## config.mk

```make
export PLATFORM = ihp-sg13g2
export DESIGN_NAME = twiddle_sequencer
export DESIGN_NICKNAME = d
export VERILOG_FILES = /design/src/rtl/twiddle_sequencer.sv
export SDC_FILE = /design/constraint.sdc
export NUM_CORES = 1
export LEC_CHECK = 0
export BUFFER_PORTS_ARGS = -buffer_cell sg13g2_buf_4
export CAP_MARGIN = 30
export CORE_MARGIN = 20
export CORE_UTILIZATION = 55
export DETAILED_ROUTE_END_ITERATION = 10
export GPL_ROUTABILITY_DRIVEN = 1
export PLACE_DENSITY = 0.8
export SLEW_MARGIN = 10
export SYNTH_ARGS = -nofsm -noshare
export SYNTH_HDL_FRONTEND = slang
export SYNTH_SLANG_ARGS = --single-unit
export TNS_END_PERCENT = 5
```

## constraint.sdc

```tcl
create_clock -name clk -period 0.85 [get_ports clk]
set_input_delay 0.085 -clock clk [delete_from_list [all_inputs] [get_ports clk]]
set_output_delay 0.085 -clock clk [all_outputs]
set_load 0.01 [all_outputs]
```

## src/rtl/twiddle_sequencer.sv

```systemverilog
// ============================================================================
// Module      : twiddle_sequencer
// Description : Per-stage twiddle/bypass source for the 32-point radix-2 MDC
//               FFT multiplier. Optional macro TW_SYNC_CHECK_EN adds the
//               registered sync_err misalignment pulse.
// Revision    : 1.0 - initial release
// ============================================================================
`default_nettype none

module twiddle_sequencer #(
    parameter int WIDTH = 10,
    parameter int STAGE = 0
) (
    input  logic             clk,
    input  logic             rst,
    input  logic             in_valid,
    input  logic             in_sync,
    output logic [WIDTH-2:0] tw_re,
    output logic [WIDTH-2:0] tw_im,
    output logic             mul_mode,
`ifdef TW_SYNC_CHECK_EN
    output logic             sync_err,
`endif
    output logic             tw_valid
);

    // Quarter-turn-aware table at scale 128; k=0 never used (bypass).
    function automatic logic [17:0] rom_lookup(input logic [3:0] k);
        logic signed [8:0] re;
        logic signed [8:0] im;
        re = '0;
        im = '0;
        case (k)
            4'd1:    begin re =  9'sd126; im = -9'sd25;  end
            4'd2:    begin re =  9'sd118; im = -9'sd49;  end
            4'd3:    begin re =  9'sd106; im = -9'sd71;  end
            4'd4:    begin re =  9'sd91;  im = -9'sd91;  end
            4'd5:    begin re =  9'sd71;  im = -9'sd106; end
            4'd6:    begin re =  9'sd49;  im = -9'sd118; end
            4'd7:    begin re =  9'sd25;  im = -9'sd126; end
            4'd8:    begin re =  9'sd0;   im = -9'sd128; end
            4'd9:    begin re = -9'sd25;  im = -9'sd126; end
            4'd10:   begin re = -9'sd49;  im = -9'sd118; end
            4'd11:   begin re = -9'sd71;  im = -9'sd106; end
            4'd12:   begin re = -9'sd91;  im = -9'sd91;  end
            4'd13:   begin re = -9'sd106; im = -9'sd71;  end
            4'd14:   begin re = -9'sd118; im = -9'sd49;  end
            4'd15:   begin re = -9'sd126; im = -9'sd25;  end
            default: begin re =  9'sd0;   im =  9'sd0;   end
        endcase
        return {re, im};
    endfunction

    logic [3:0]        r_cnt;
    logic [WIDTH-2:0]  r_tw_re;
    logic [WIDTH-2:0]  r_tw_im;
    logic              r_mul_mode;
    logic              r_tw_valid;

    logic [3:0]        w_idx;
    logic [3:0]        w_e;
    logic              w_bypass;
    logic [17:0]       w_rom;
    logic signed [8:0] w_rom_re;
    logic signed [8:0] w_rom_im;
    logic [WIDTH-2:0]  w_re_scaled;
    logic [WIDTH-2:0]  w_im_scaled;

    assign w_idx    = in_sync ? 4'd0 : r_cnt;
    assign w_e      = w_idx << STAGE;
    assign w_bypass = (w_e == 4'd0);
    assign w_rom    = rom_lookup(w_e);
    assign w_rom_re = w_rom[17:9];
    assign w_rom_im = w_rom[8:0];

    // Table is native at WIDTH=10; other widths shift to scale 2^(WIDTH-3).
    generate
        if (WIDTH >= 10) begin : g_scale_up
            assign w_re_scaled = (WIDTH-1)'(w_rom_re) <<< (WIDTH-10);
            assign w_im_scaled = (WIDTH-1)'(w_rom_im) <<< (WIDTH-10);
        end else begin : g_scale_down
            logic signed [8:0] w_re_sh;
            logic signed [8:0] w_im_sh;
            assign w_re_sh     = w_rom_re >>> (10-WIDTH);
            assign w_im_sh     = w_rom_im >>> (10-WIDTH);
            assign w_re_scaled = w_re_sh[WIDTH-2:0];
            assign w_im_scaled = w_im_sh[WIDTH-2:0];
        end
    endgenerate

    always_ff @(posedge clk or posedge rst) begin
        if (rst) begin
            r_cnt      <= 4'd0;
            r_tw_re    <= '0;
            r_tw_im    <= '0;
            r_mul_mode <= 1'b1;
            r_tw_valid <= 1'b0;
        end else begin
            r_tw_valid <= in_valid;
            if (in_valid) begin
                r_cnt      <= w_idx + 4'd1;
                r_mul_mode <= w_bypass;
                r_tw_re    <= w_bypass ? '0 : w_re_scaled;
                r_tw_im    <= w_bypass ? '0 : w_im_scaled;
            end
        end
    end

`ifdef TW_SYNC_CHECK_EN
    logic r_sync_err;

    always_ff @(posedge clk or posedge rst) begin
        if (rst) begin
            r_sync_err <= 1'b0;
        end else begin
            r_sync_err <= in_valid & in_sync & (r_cnt != 4'd0);
        end
    end

    assign sync_err = r_sync_err;
`endif

    assign tw_re    = r_tw_re;
    assign tw_im    = r_tw_im;
    assign mul_mode = r_mul_mode;
    assign tw_valid = r_tw_valid;

endmodule

`default_nettype wire

```

---- Word-level counts from Yosys, hierarchy flattened ----
Memory sizes are Yosys's and may differ from the RTL's.
Cells that the tools add are included.
operators by class
  reduce and logical (&&, ||, !) cells .... 1
  $add $sub $neg .......................... 1
  mux-type cells .......................... 3
operators by type and width
  cell                                                           number
  9-bit 2-to-1 mux                                               2
  4-bit by 1-bit adder with 4-bit output, second input constant  1
  4-bit logical NOT                                              1
  4-bit 2-to-1 mux                                               1
storage, ports and cells
  memories ................................ 1
  register bits ........................... 24
  output and inout bits ................... 20
  ROM bits ................................ 288
  input port bits ......................... 4
  word-level logic and storage cells ...... 11
memories
  name              depth  bits a word  rd ports  clocked after memory_dff  wr ports  RTL line  text
  (name not given)  16     18           1         0                         0         33        case (k)

---- Logic depth before layout (Yosys ltp) ----
Gate-level depths: netlist of the first run.
  word-level depth ........................ 3
  gate-level depth with buffers ........... 6
  gate-level depth less buffers ........... 4

---- Least setup slack after synthesis of the first run ----
Ideal clock, no wire load.
  path kind ............................... flip-flop to flip-flop
  start ................................... register r_cnt[1]
  end ..................................... register r_tw_im[1] (netlist: tw_im[1])
  slack ................................... 0.080 ns
  required time ........................... 0.727 ns
  data arrival time ....................... 0.647 ns
  clock period less this slack ............ 0.770 ns
  setup time .............................. 0.123 ns
  buffers on the path ..................... 1
  cell stages (with the launch flop) ...... 5
  path through ............................ dfrbpq_1 > buf_4 > nand3b_1 > o21ai_1 > o21ai_1
on the way
  word-level cells in the longest chain between the ends .. 3
ends and longest elaborated chain
  item                                                            RTL line  text
  start, declared                                                 54        logic [3:0] r_cnt;
  start signal, assigned                                          101       r_cnt <= w_idx + 4'd1;
  4-bit 2-to-1 mux (*)                                            69        assign w_idx = in_sync ? 4'd0 : r_cnt;
  memory 16 x 18 bit / 4-bit logical NOT (equally long branches)  --
  9-bit 2-to-1 mux (*)                                            104       r_tw_im <= w_bypass ? '0 : w_im_scaled;
  end signal, assigned                                            104
  end, declared                                                   56        logic [WIDTH-2:0] r_tw_im;
Every way passes the cells marked *; elsewhere a longest branch is shown, timed or not.
A chain may end at the register's enable or synchronous reset.

---- Worst setup path in the final report of the first run ----
  start ................................... register r_cnt[0]
  end ..................................... register r_tw_re[3] (netlist: tw_re[3])
on the way
  word-level cells in the longest chain between the ends .. 3
ends and longest elaborated chain
  item                                                            RTL line  text
  4-bit 2-to-1 mux (*)                                            69
  memory 16 x 18 bit / 4-bit logical NOT (equally long branches)  --
  9-bit 2-to-1 mux (*)                                            103       r_tw_re <= w_bypass ? '0 : w_re_scaled;
  end signal, assigned                                            103
  end, declared                                                   55        logic [WIDTH-2:0] r_tw_re;
Marked as above.

==> impl_metrics.yaml, run 1 <==
clock_network:
  cts_sinks: 22
  cts_tree: "done"
  cts_max_level: 2
  clock_latency_ns: 0.20
  clk_transition_reported_paths_ns: 0.07
  clock_tree.buffer_depth: 2
  clock-root-buffer: "buf_2"
  cts_buffers: 5
setup_path:
  critPathTopFamily: "flip-flops"
  slowest_delay_ns: 0.23
  crit_slowest_cell: "dfrbpq_2"
  required_ns: 0.92
  r2r-end: "tw_re[3]$_DFFE_PP0P_"
  crit_buf_inv: 2
  endpoint_kind: "flip-flop"
  crit_arrival_ns: 0.90
  cp_max_fo: 7
  start_kind: "flip-flop"
  critPathKind: "flip-flop to flip-flop"
  r2r_slack_ns: 0.02
  r2r-start: "r_cnt[0]$_DFFE_PP0P_"
  ff2ff_path_depth: 6
  crit_chain: "buf_1, nor2_2, buf_1, nor2_1, o21ai_1, o21ai_1"
floorplanning:
  initial_utilization: 0.588
  die_area_um2: 10900
  io_pins: 24
  core-area_um2: 3860
  dieHeight_um: 104
  die_width_um: 104
  row_count: 16
  nWellTaps: 0
placed_design:
  io_buffer_count: 23
  hpwl_um: 3210
  gp_congestion: 0.479
  place_ws_ns: -0.0307
drt:
  viasPerCell: 5.77
  drt_wl_total_um: 4370
  first_pass_iters: 4
  wl_per_cell_um: 22.1
  detail-route-antenna-nets: 0
  drtIter0Drc: 103
  num_vias: 1142
  drc: 0
power:
  leakage_nw: 84.1
  finalPower_mw: 2.96
  ir_drop_mv: 7.26
  p_per_area_nw_per_um2: 1040
cells_and_area:
  multi_input_area_um2: 958
  final_common_cell: "buf_1"
  seq_area_um2: 1090
  diodes: 0
  final_cell_mix: "28 x buf_1, 26 x o21ai_1, 25 x buf_4"
  syn_to_final_growth_pct: 24.9
  fin_nets: 202
  fillCellCount: 178
  layout-drive-gt1-share: 0.288
global_routing:
  grt.overflow.total: 0
  grt_max_degree: 9
  grt_pass1_wl_um: 6710
  grt_pass1_vias: 1103
  grt_usage: 0.0568
  antenna_found_initial: 0
sta:
  maxSlewHeadroom: 0.905
  rsz0062_at_grt: "yes"
  max_freq_ghz: 1.20
  finalSetupViolations: 0
  setup_slack_ns: 0.0166
  fin_crit_sh: 0.980
  skew_ns: 0.00957
  hold_viol_final: 0
  worst_pin_slew_ns: 0.237
  min_period_ns: 0.833
  drv_fanout: 0
  drv_slew: 0
hold_path:
  holdPathStages: 2
  holdCritPathClass: "input pin to flip-flop"
  min_to: "tw_im[4]$_DFFE_PP0P_"
  worstHoldStart: "in_valid"
synth:
  yosys_register_bits: 22
  ys_seq_area_frac: 0.475
  syn_inst: 141
  syn_area_per_cell_um2: 16.1
  yosysWarnings: 1
  syn_nets: 145
  syn_area_um2: 2270
  synth_cell_types: 28
job:
  maxCapViolations: 0
outcome:
  outcome: "complete, no violations"
[state kept, by name (all words and copies together) (netlist names)]
| register | count |
|---|---|
| mul_mode | 1 |
| tw_im | 8 |
| tw_valid | 1 |
| r_cnt | 4 |
| tw_re | 8 |
[worst max path at each step]
stage / from / to / cells after the start
2_1_floorplan: r_cnt[1]$_DFFE_PP0P_ / tw_im[1]$_DFFE_PP0P_ / 4
3_3_place_gp: r_cnt[3]$_DFFE_PP0P_ / tw_re[1]$_DFFE_PP0P_ / 5
3_5_place_dp: r_cnt[2]$_DFFE_PP0P_ / tw_re[4]$_DFFE_PP0P_ / 4
4_1_cts: r_cnt[0]$_DFFE_PP0P_ / r_cnt[3]$_DFFE_PP0P_ / 5
5_1_grt: r_cnt[0]$_DFFE_PP0P_ / tw_re[3]$_DFFE_PP0P_ / 6
6_report: r_cnt[0]$_DFFE_PP0P_ / tw_re[3]$_DFFE_PP0P_ / 6
[area by class of cell]
cell class	count	area share
multi-input cells	97	0.338
clock buffers	5	0.0160
inverters	9	0.0179
clock inverters	2	0.00384
flip-flops and latches	22	0.383
repair buffers	63	0.242
[synthesized netlist by cell type (all sizes together)]
cell / instances / area share
o21ai: 26 / 0.10
dfrbpq: 22 / 0.47
nand2: 16 / 0.053
buf: 13 / 0.098
a21oi: 12 / 0.048
nor2: 11 / 0.037
inv: 9 / 0.022
nand2b: 5 / 0.027
nand3: 5 / 0.020
a21o: 3 / 0.017
nor3: 3 / 0.012
xnor2: 3 / 0.019
and2: 2 / 0.0080
nand3b: 2 / 0.011
nand4: 2 / 0.0096
or2: 2 / 0.0080
xor2: 2 / 0.013
a221oi: 1 / 0.0064
a22oi: 1 / 0.0048
mux2: 1 / 0.0080
[stage by stage]
step	hold WS [ns]	util	setup TNS, ns	instance area (um^2)	cells
after floorplan	0.117	-	0	2270	141
after CTS	0.0534	0.701	0	2710	188
after global placement	0.265	0.684	0	2640	181
after global routing	0.0369	0.734	-0.483	2840	198
final	0.0632	0.734	0	2840	198
after detailed placement	0.270	0.684	-0.0848	2640	181
[kinds of logic after synthesis]
group,count (synthesis),share of synthesized area
AOI/OAI and AO/OA,43,0.180
xor gates and xnor gates,5,0.0320
buffers and inverters,22,0.120
DFF,22,0.475
muxes,1,0.00799
and+or+nand+nor,48,0.185
[per-layer routing]
layer / wire length, um / up-vias / track usage
Metal5: 0 / - / 0
Metal4: 236 / 0 / 0
Metal3: 1750 / 45 / 0.0801
Metal2: 2390 / 497 / 0.158
Metal1: - / 600 / -
[report_power, final]
part	internal, mW	switching, mW	total [mW]
Combinational	0.469	0.444	0.914
Clock	0.125	0.215	0.340
Sequential	1.63	0.0802	1.71
[timing repair]
action	4_1_cts	5_1_grt
pin swaps	0	7
endpoints found under the setup margin	13	18
setup buffers	0	10
hold endpoints to repair	0	0
resized for setup	5	12
hold buffers	0	0
No activity file was read; power rests on OpenSTA's default activity.
==> run 2: changes to the inputs <==
REMOVE_ABC_BUFFERS = 1   (was default)
==> impl_metrics.yaml, run 2 (same netlist as run 1, synthesis figures left out) <==
outcome:
  outcome: "finished with violations"
  violations: "setup timing"
sta:
  drv_slew: 0
  skew_ns: 0.0221
  maxSlewHeadroom: 0.903
  hold_ws_ns: 0.0588
  fin_crit_sh: 1.02
  finalSetupViolations: 3
  setup_slack_ns: -0.0194
  rsz0062_at_grt: "yes"
  fin_setup_tns_ns: -0.0293
  drv_fanout: 0
  hold_viol_final: 0
  min_period_ns: 0.869
  worst_pin_slew_ns: 0.244
  max_freq_ghz: 1.15
cells_and_area:
  final_cell_mix: "26 x o21ai_1, 25 x buf_4, 21 x buf_1"
  multi_input_area_um2: 942
  seq_area_um2: 1090
  layout-drive-gt1-share: 0.286
  fin_nets: 196
  fillCellCount: 162
  final_common_cell: "o21ai_1"
  syn_to_final_growth_pct: 23.0
  diodes: 0
power:
  power_frac_seq: 0.576
  p_clk_frac: 0.123
  swShare: 0.257
  p_switching_uw: 762
  p_int_mw: 2.20
  finalPower_mw: 2.96
  p_per_area_nw_per_um2: 1060
  pwr-share-comb: 0.301
  leakage_nw: 90.5
  ir_drop_mv: 8.07
setup_path:
  critPathKind: "flip-flop to flip-flop"
  crit_chain: "buf_1, nor2_2, buf_1, a21oi_1, o21ai_1, o21ai_1"
  required_ns: 0.92
  slowest_delay_ns: 0.24
  cp_max_fo: 5
  r2r-start: "r_cnt[2]$_DFFE_PP0P_"
  endpoint_kind: "flip-flop"
  crit_arrival_ns: 0.94
  crit_slowest_cell: "dfrbpq_2"
  ff2ff_path_depth: 6
  crit_buf_inv: 2
  critPathTopFamily: "compound AO/OA/AOI/OAI gates"
  r2r_slack_ns: -0.02
  r2r-end: "tw_im[2]$_DFFE_PP0P_"
  start_kind: "flip-flop"
floorplanning:
  io_pins: 24
  die_width_um: 104
  initial_utilization: 0.588
  row_count: 16
  core-area_um2: 3860
  nWellTaps: 0
  dieHeight_um: 104
  die_area_um2: 10900
drt:
  viasPerCell: 6.31
  drc: 0
  wl_metal2_um: 2650
  num_vias: 1211
  detail-route-antenna-nets: 0
  first_pass_iters: 4
  drt_wl_total_um: 4730
  route.metal3.wl_um: 1800
  dr_wl_metal4_um: 283
  drtIter0Drc: 149
  wl_per_cell_um: 24.6
clock_network:
  clk_transition_reported_paths_ns: 0.09
  cts_sinks: 22
  clock-root-buffer: "buf_2"
  cts_buffers: 5
  clock_latency_ns: 0.21
  cts_tree: "done"
  cts_max_level: 2
  holdBufCountCts: 0
  clock_tree.buffer_depth: 2
placed_design:
  io_buffer_count: 23
  place_ws_ns: -0.0421
  hpwl_um: 3410
  gp_congestion: 0.474
hold_path:
  worstHoldStart: "in_sync"
  min_to: "r_cnt[3]$_DFFE_PP0P_"
  holdCritPathClass: "input pin to flip-flop"
  holdPathStages: 2
global_routing:
  grt_max_degree: 9
  grt_pass1_vias: 1106
  grt_pass1_wl_um: 7210
  grt.overflow.total: 0
  antenna_found_initial: 0
  grt_usage: 0.0612
job:
  maxCapViolations: 0
run 2: cell type report:
cell class | instances | area share
clock buffers | 5 | 0.0162
clock inverters | 2 | 0.00390
inverters | 9 | 0.0182
multi-input cells | 97 | 0.337
flip-flops and latches | 22 | 0.389
repair buffers | 57 | 0.236
run 2: worst max-delay path by stage:
| stage | startpoint | end | slack, ns | depth (start not counted) |
|---|---|---|---|---|
| floorplan | r_cnt[1]$_DFFE_PP0P_ | tw_re[3]$_DFFE_PP0P_ | -0.06 | 4 |
| global placement | r_cnt[2]$_DFFE_PP0P_ | tw_im[1]$_DFFE_PP0P_ | 0.03 | 4 |
| detailed placement | r_cnt[3]$_DFFE_PP0P_ | tw_re[5]$_DFFE_PP0P_ | -0.04 | 5 |
| CTS | r_cnt[3]$_DFFE_PP0P_ | tw_re[5]$_DFFE_PP0P_ | -0.02 | 5 |
| global route | r_cnt[2]$_DFFE_PP0P_ | tw_im[2]$_DFFE_PP0P_ | -0.07 | 6 |
| finish | r_cnt[2]$_DFFE_PP0P_ | tw_im[2]$_DFFE_PP0P_ | -0.02 | 6 |
run 2: power by group through the flow:
| stage | Sequential (mW) | Combinational, mW | Clock [mW] |
|---|---|---|---|
| detailed placement | 1.73 | 0.805 | 0 |
| floorplan | 1.80 | 0.324 | 0 |
| global route | 1.72 | 0.965 | 0.405 |
| CTS | 1.71 | 0.811 | 0.362 |
| global placement | 1.72 | 0.778 | 0 |
| finish | 1.71 | 0.891 | 0.365 |
run 2: worst register-to-register path: cells and delay by family (launching register included):
| family | cells | stage delay [ns] |
|---|---|---|
| buffers and inverters | 2 | 0.19 |
| DFF | 1 | 0.24 |
| and+or+nand+nor | 1 | 0.05 |
| AOI/OAI and AO/OA | 3 | 0.25 |
run 2: metrics by stage:
step | area [um^2] | instances | util
2_1_floorplan | 2050 | 128 | -
3_3_place_gp | 2630 | 179 | 0.681
3_5_place_dp | 2630 | 179 | 0.681
4_1_cts | 2700 | 186 | 0.698
5_1_grt | 2790 | 192 | 0.723
6_report | 2790 | 192 | 0.723
run 2: timing repair:
item,in CTS,in global routing
setup buffers,0,7
resized for setup,5,10
setup endpoints to repair,15,17
gates cloned,0,0
pin swaps,0,6
run 2: layer usage:
metal,part of all wire,track usage,vias up
Metal1,-,-,590
Metal2,0.56,0.177,562
Metal3,0.38,0.0804,59
Metal4,0.060,0.000911,0
Metal5,0,0,-
==> run 3: changes to the inputs <==
CTS_BUF_LIST = sg13g2_buf_16   (was default)
==> impl_metrics.yaml, run 3 (same netlist as run 1, synthesis figures left out) <==
outcome:
  outcome: "finished with violations"
  violations: "setup timing"
cells_and_area:
  fin_nets: 197
  syn_to_final_growth_pct: 32.4
  instances_no_fill: 193
  final_common_cell: "o21ai_1"
  final_cell_mix: "26 x o21ai_1, 25 x buf_4, 21 x buf_1"
  layout-drive-gt1-share: 0.285
  fin_area_um2: 3000
  diodes: 0
global_routing:
  grt_pass1_vias: 1129
  grt_max_degree: 9
  grt.overflow.total: 0
  antenna_found_initial: 0
  grt_usage: 0.0628
  grt_pass1_wl_um: 7370
drt:
  wl_per_cell_um: 26.6
  viasPerCell: 6.58
  drt_wl_total_um: 5140
  drc: 0
  detail-route-antenna-nets: 0
  num_vias: 1270
  drtIter0Drc: 164
  first_pass_iters: 4
clock_network:
  cts_sinks: 22
  cts_max_level: 2
  clk_transition_reported_paths_ns: 0.02
  clock_tree.buffer_depth: 2
  clock_latency_ns: 0.14
  cts_tree: "done"
  clock-root-buffer: "buf_16"
  cts_buffers: 5
  holdBufCountCts: 0
sta:
  maxSlewHeadroom: 0.904
  setup_slack_ns: -0.0797
  rsz0062_at_grt: "yes"
  fin_crit_sh: 1.09
  min_period_ns: 0.930
  drv_fanout: 0
  drv_slew: 0
  hold_viol_final: 0
  worst_pin_slew_ns: 0.240
  finalSetupViolations: 5
  max_freq_ghz: 1.08
  fin_setup_tns_ns: -0.176
  hold_ws_ns: 0.147
  skew_ns: 0.00284
floorplanning:
  nWellTaps: 0
  io_pins: 24
  dieHeight_um: 104
  core-area_um2: 3860
  initial_utilization: 0.588
  die_area_um2: 10900
  die_width_um: 104
  row_count: 16
job:
  maxCapViolations: 0
setup_path:
  critPathKind: "flip-flop to flip-flop"
  required_ns: 0.86
  crit_arrival_ns: 0.94
  start_kind: "flip-flop"
  endpoint_kind: "flip-flop"
  cp_max_fo: 7
placed_design:
  io_buffer_count: 23
  placed_area_um2: 2630
  hpwl_um: 3410
  gp_congestion: 0.474
  dpl.cell_count: 179
power:
  p_per_area_nw_per_um2: 1280
  ir_drop_mv: 9.03
  leakage_nw: 84.3
hold_path:
  holdCritPathClass: "input pin to flip-flop"
run 3: cell types whose count changed in the layout (fill, tap and decap cells not counted):
cell / before / now
nor3_2: 2 / 1
buf_16: 0 / 5
nor3_1: 1 / 2
buf_8: 3 / 5
buf_2: 13 / 7
run 3: worst paths after layout:
kind | from | to | depth (start not counted) | slack [ns]
max | r_cnt[3]$_DFFE_PP0P_ | tw_re[2]$_DFFE_PP0P_ | 5 | -0.08
min | in_sync | r_cnt[3]$_DFFE_PP0P_ | 2 | 0.15
max reg2reg | r_cnt[3]$_DFFE_PP0P_ | tw_re[2]$_DFFE_PP0P_ | 5 | -0.08
min reg2reg | tw_re[0]$_DFFE_PP0P_ | tw_re[0]$_DFFE_PP0P_ | 2 | 0.29
max in group asynchronous | rst | tw_im[2]$_DFFE_PP0P_ | 3 | 0.35
min in group asynchronous | rst | r_cnt[1]$_DFFE_PP0P_ | 2 | 0.19
run 3: final cells by class:
class                      count  area, um^2
sequential                    22        1090
multi-input combinational     97         934
fill                         149         856
timing repair buffer          58         697
clock buffer                   5         227
inverter                       9        50.8
clock inverter                 2        10.9
run 3: metrics by stage:
stage / total power [mW] / setup WS [ns] / util
floorplan: 2.12 / -0.0594 / -
global placement: 2.50 / 0.0338 / 0.681
detailed placement: 2.54 / -0.0421 / 0.681
CTS: 3.74 / -0.0147 / 0.744
global route: 4.00 / -0.103 / 0.778
finish: 3.86 / -0.0797 / 0.778
run 3: critical path, cell delays in order (launching register included):
cell and delay, ns:
dfrbpq_2 0.24, buf_8 0.10, nand2_2 0.06, buf_1 0.10
a221oi_1 0.17, a21o_1 0.13
run 3: repair_timing:
item | 4_1_cts | 5_1_grt
endpoints found under the setup margin | 10 | 18
pin swaps | 0 | 9
setup buffers | 0 | 7
gates resized for setup | 3 | 15
run 3: metal layers:
layer | routed length, um | track usage | vias up
Metal3 | 1920 | 0.0851 | 101
Metal1 | - | - | 593
Metal4 | 687 | 0.00228 | 0
Metal5 | 0 | 0 | -
Metal2 | 2530 | 0.177 | 576
run 3: power by group:
part           internal (mW)  switching [mW]  total (mW)
clock network          0.863           0.329        1.19
logic                  0.481           0.444       0.925
registers               1.65          0.0961        1.74
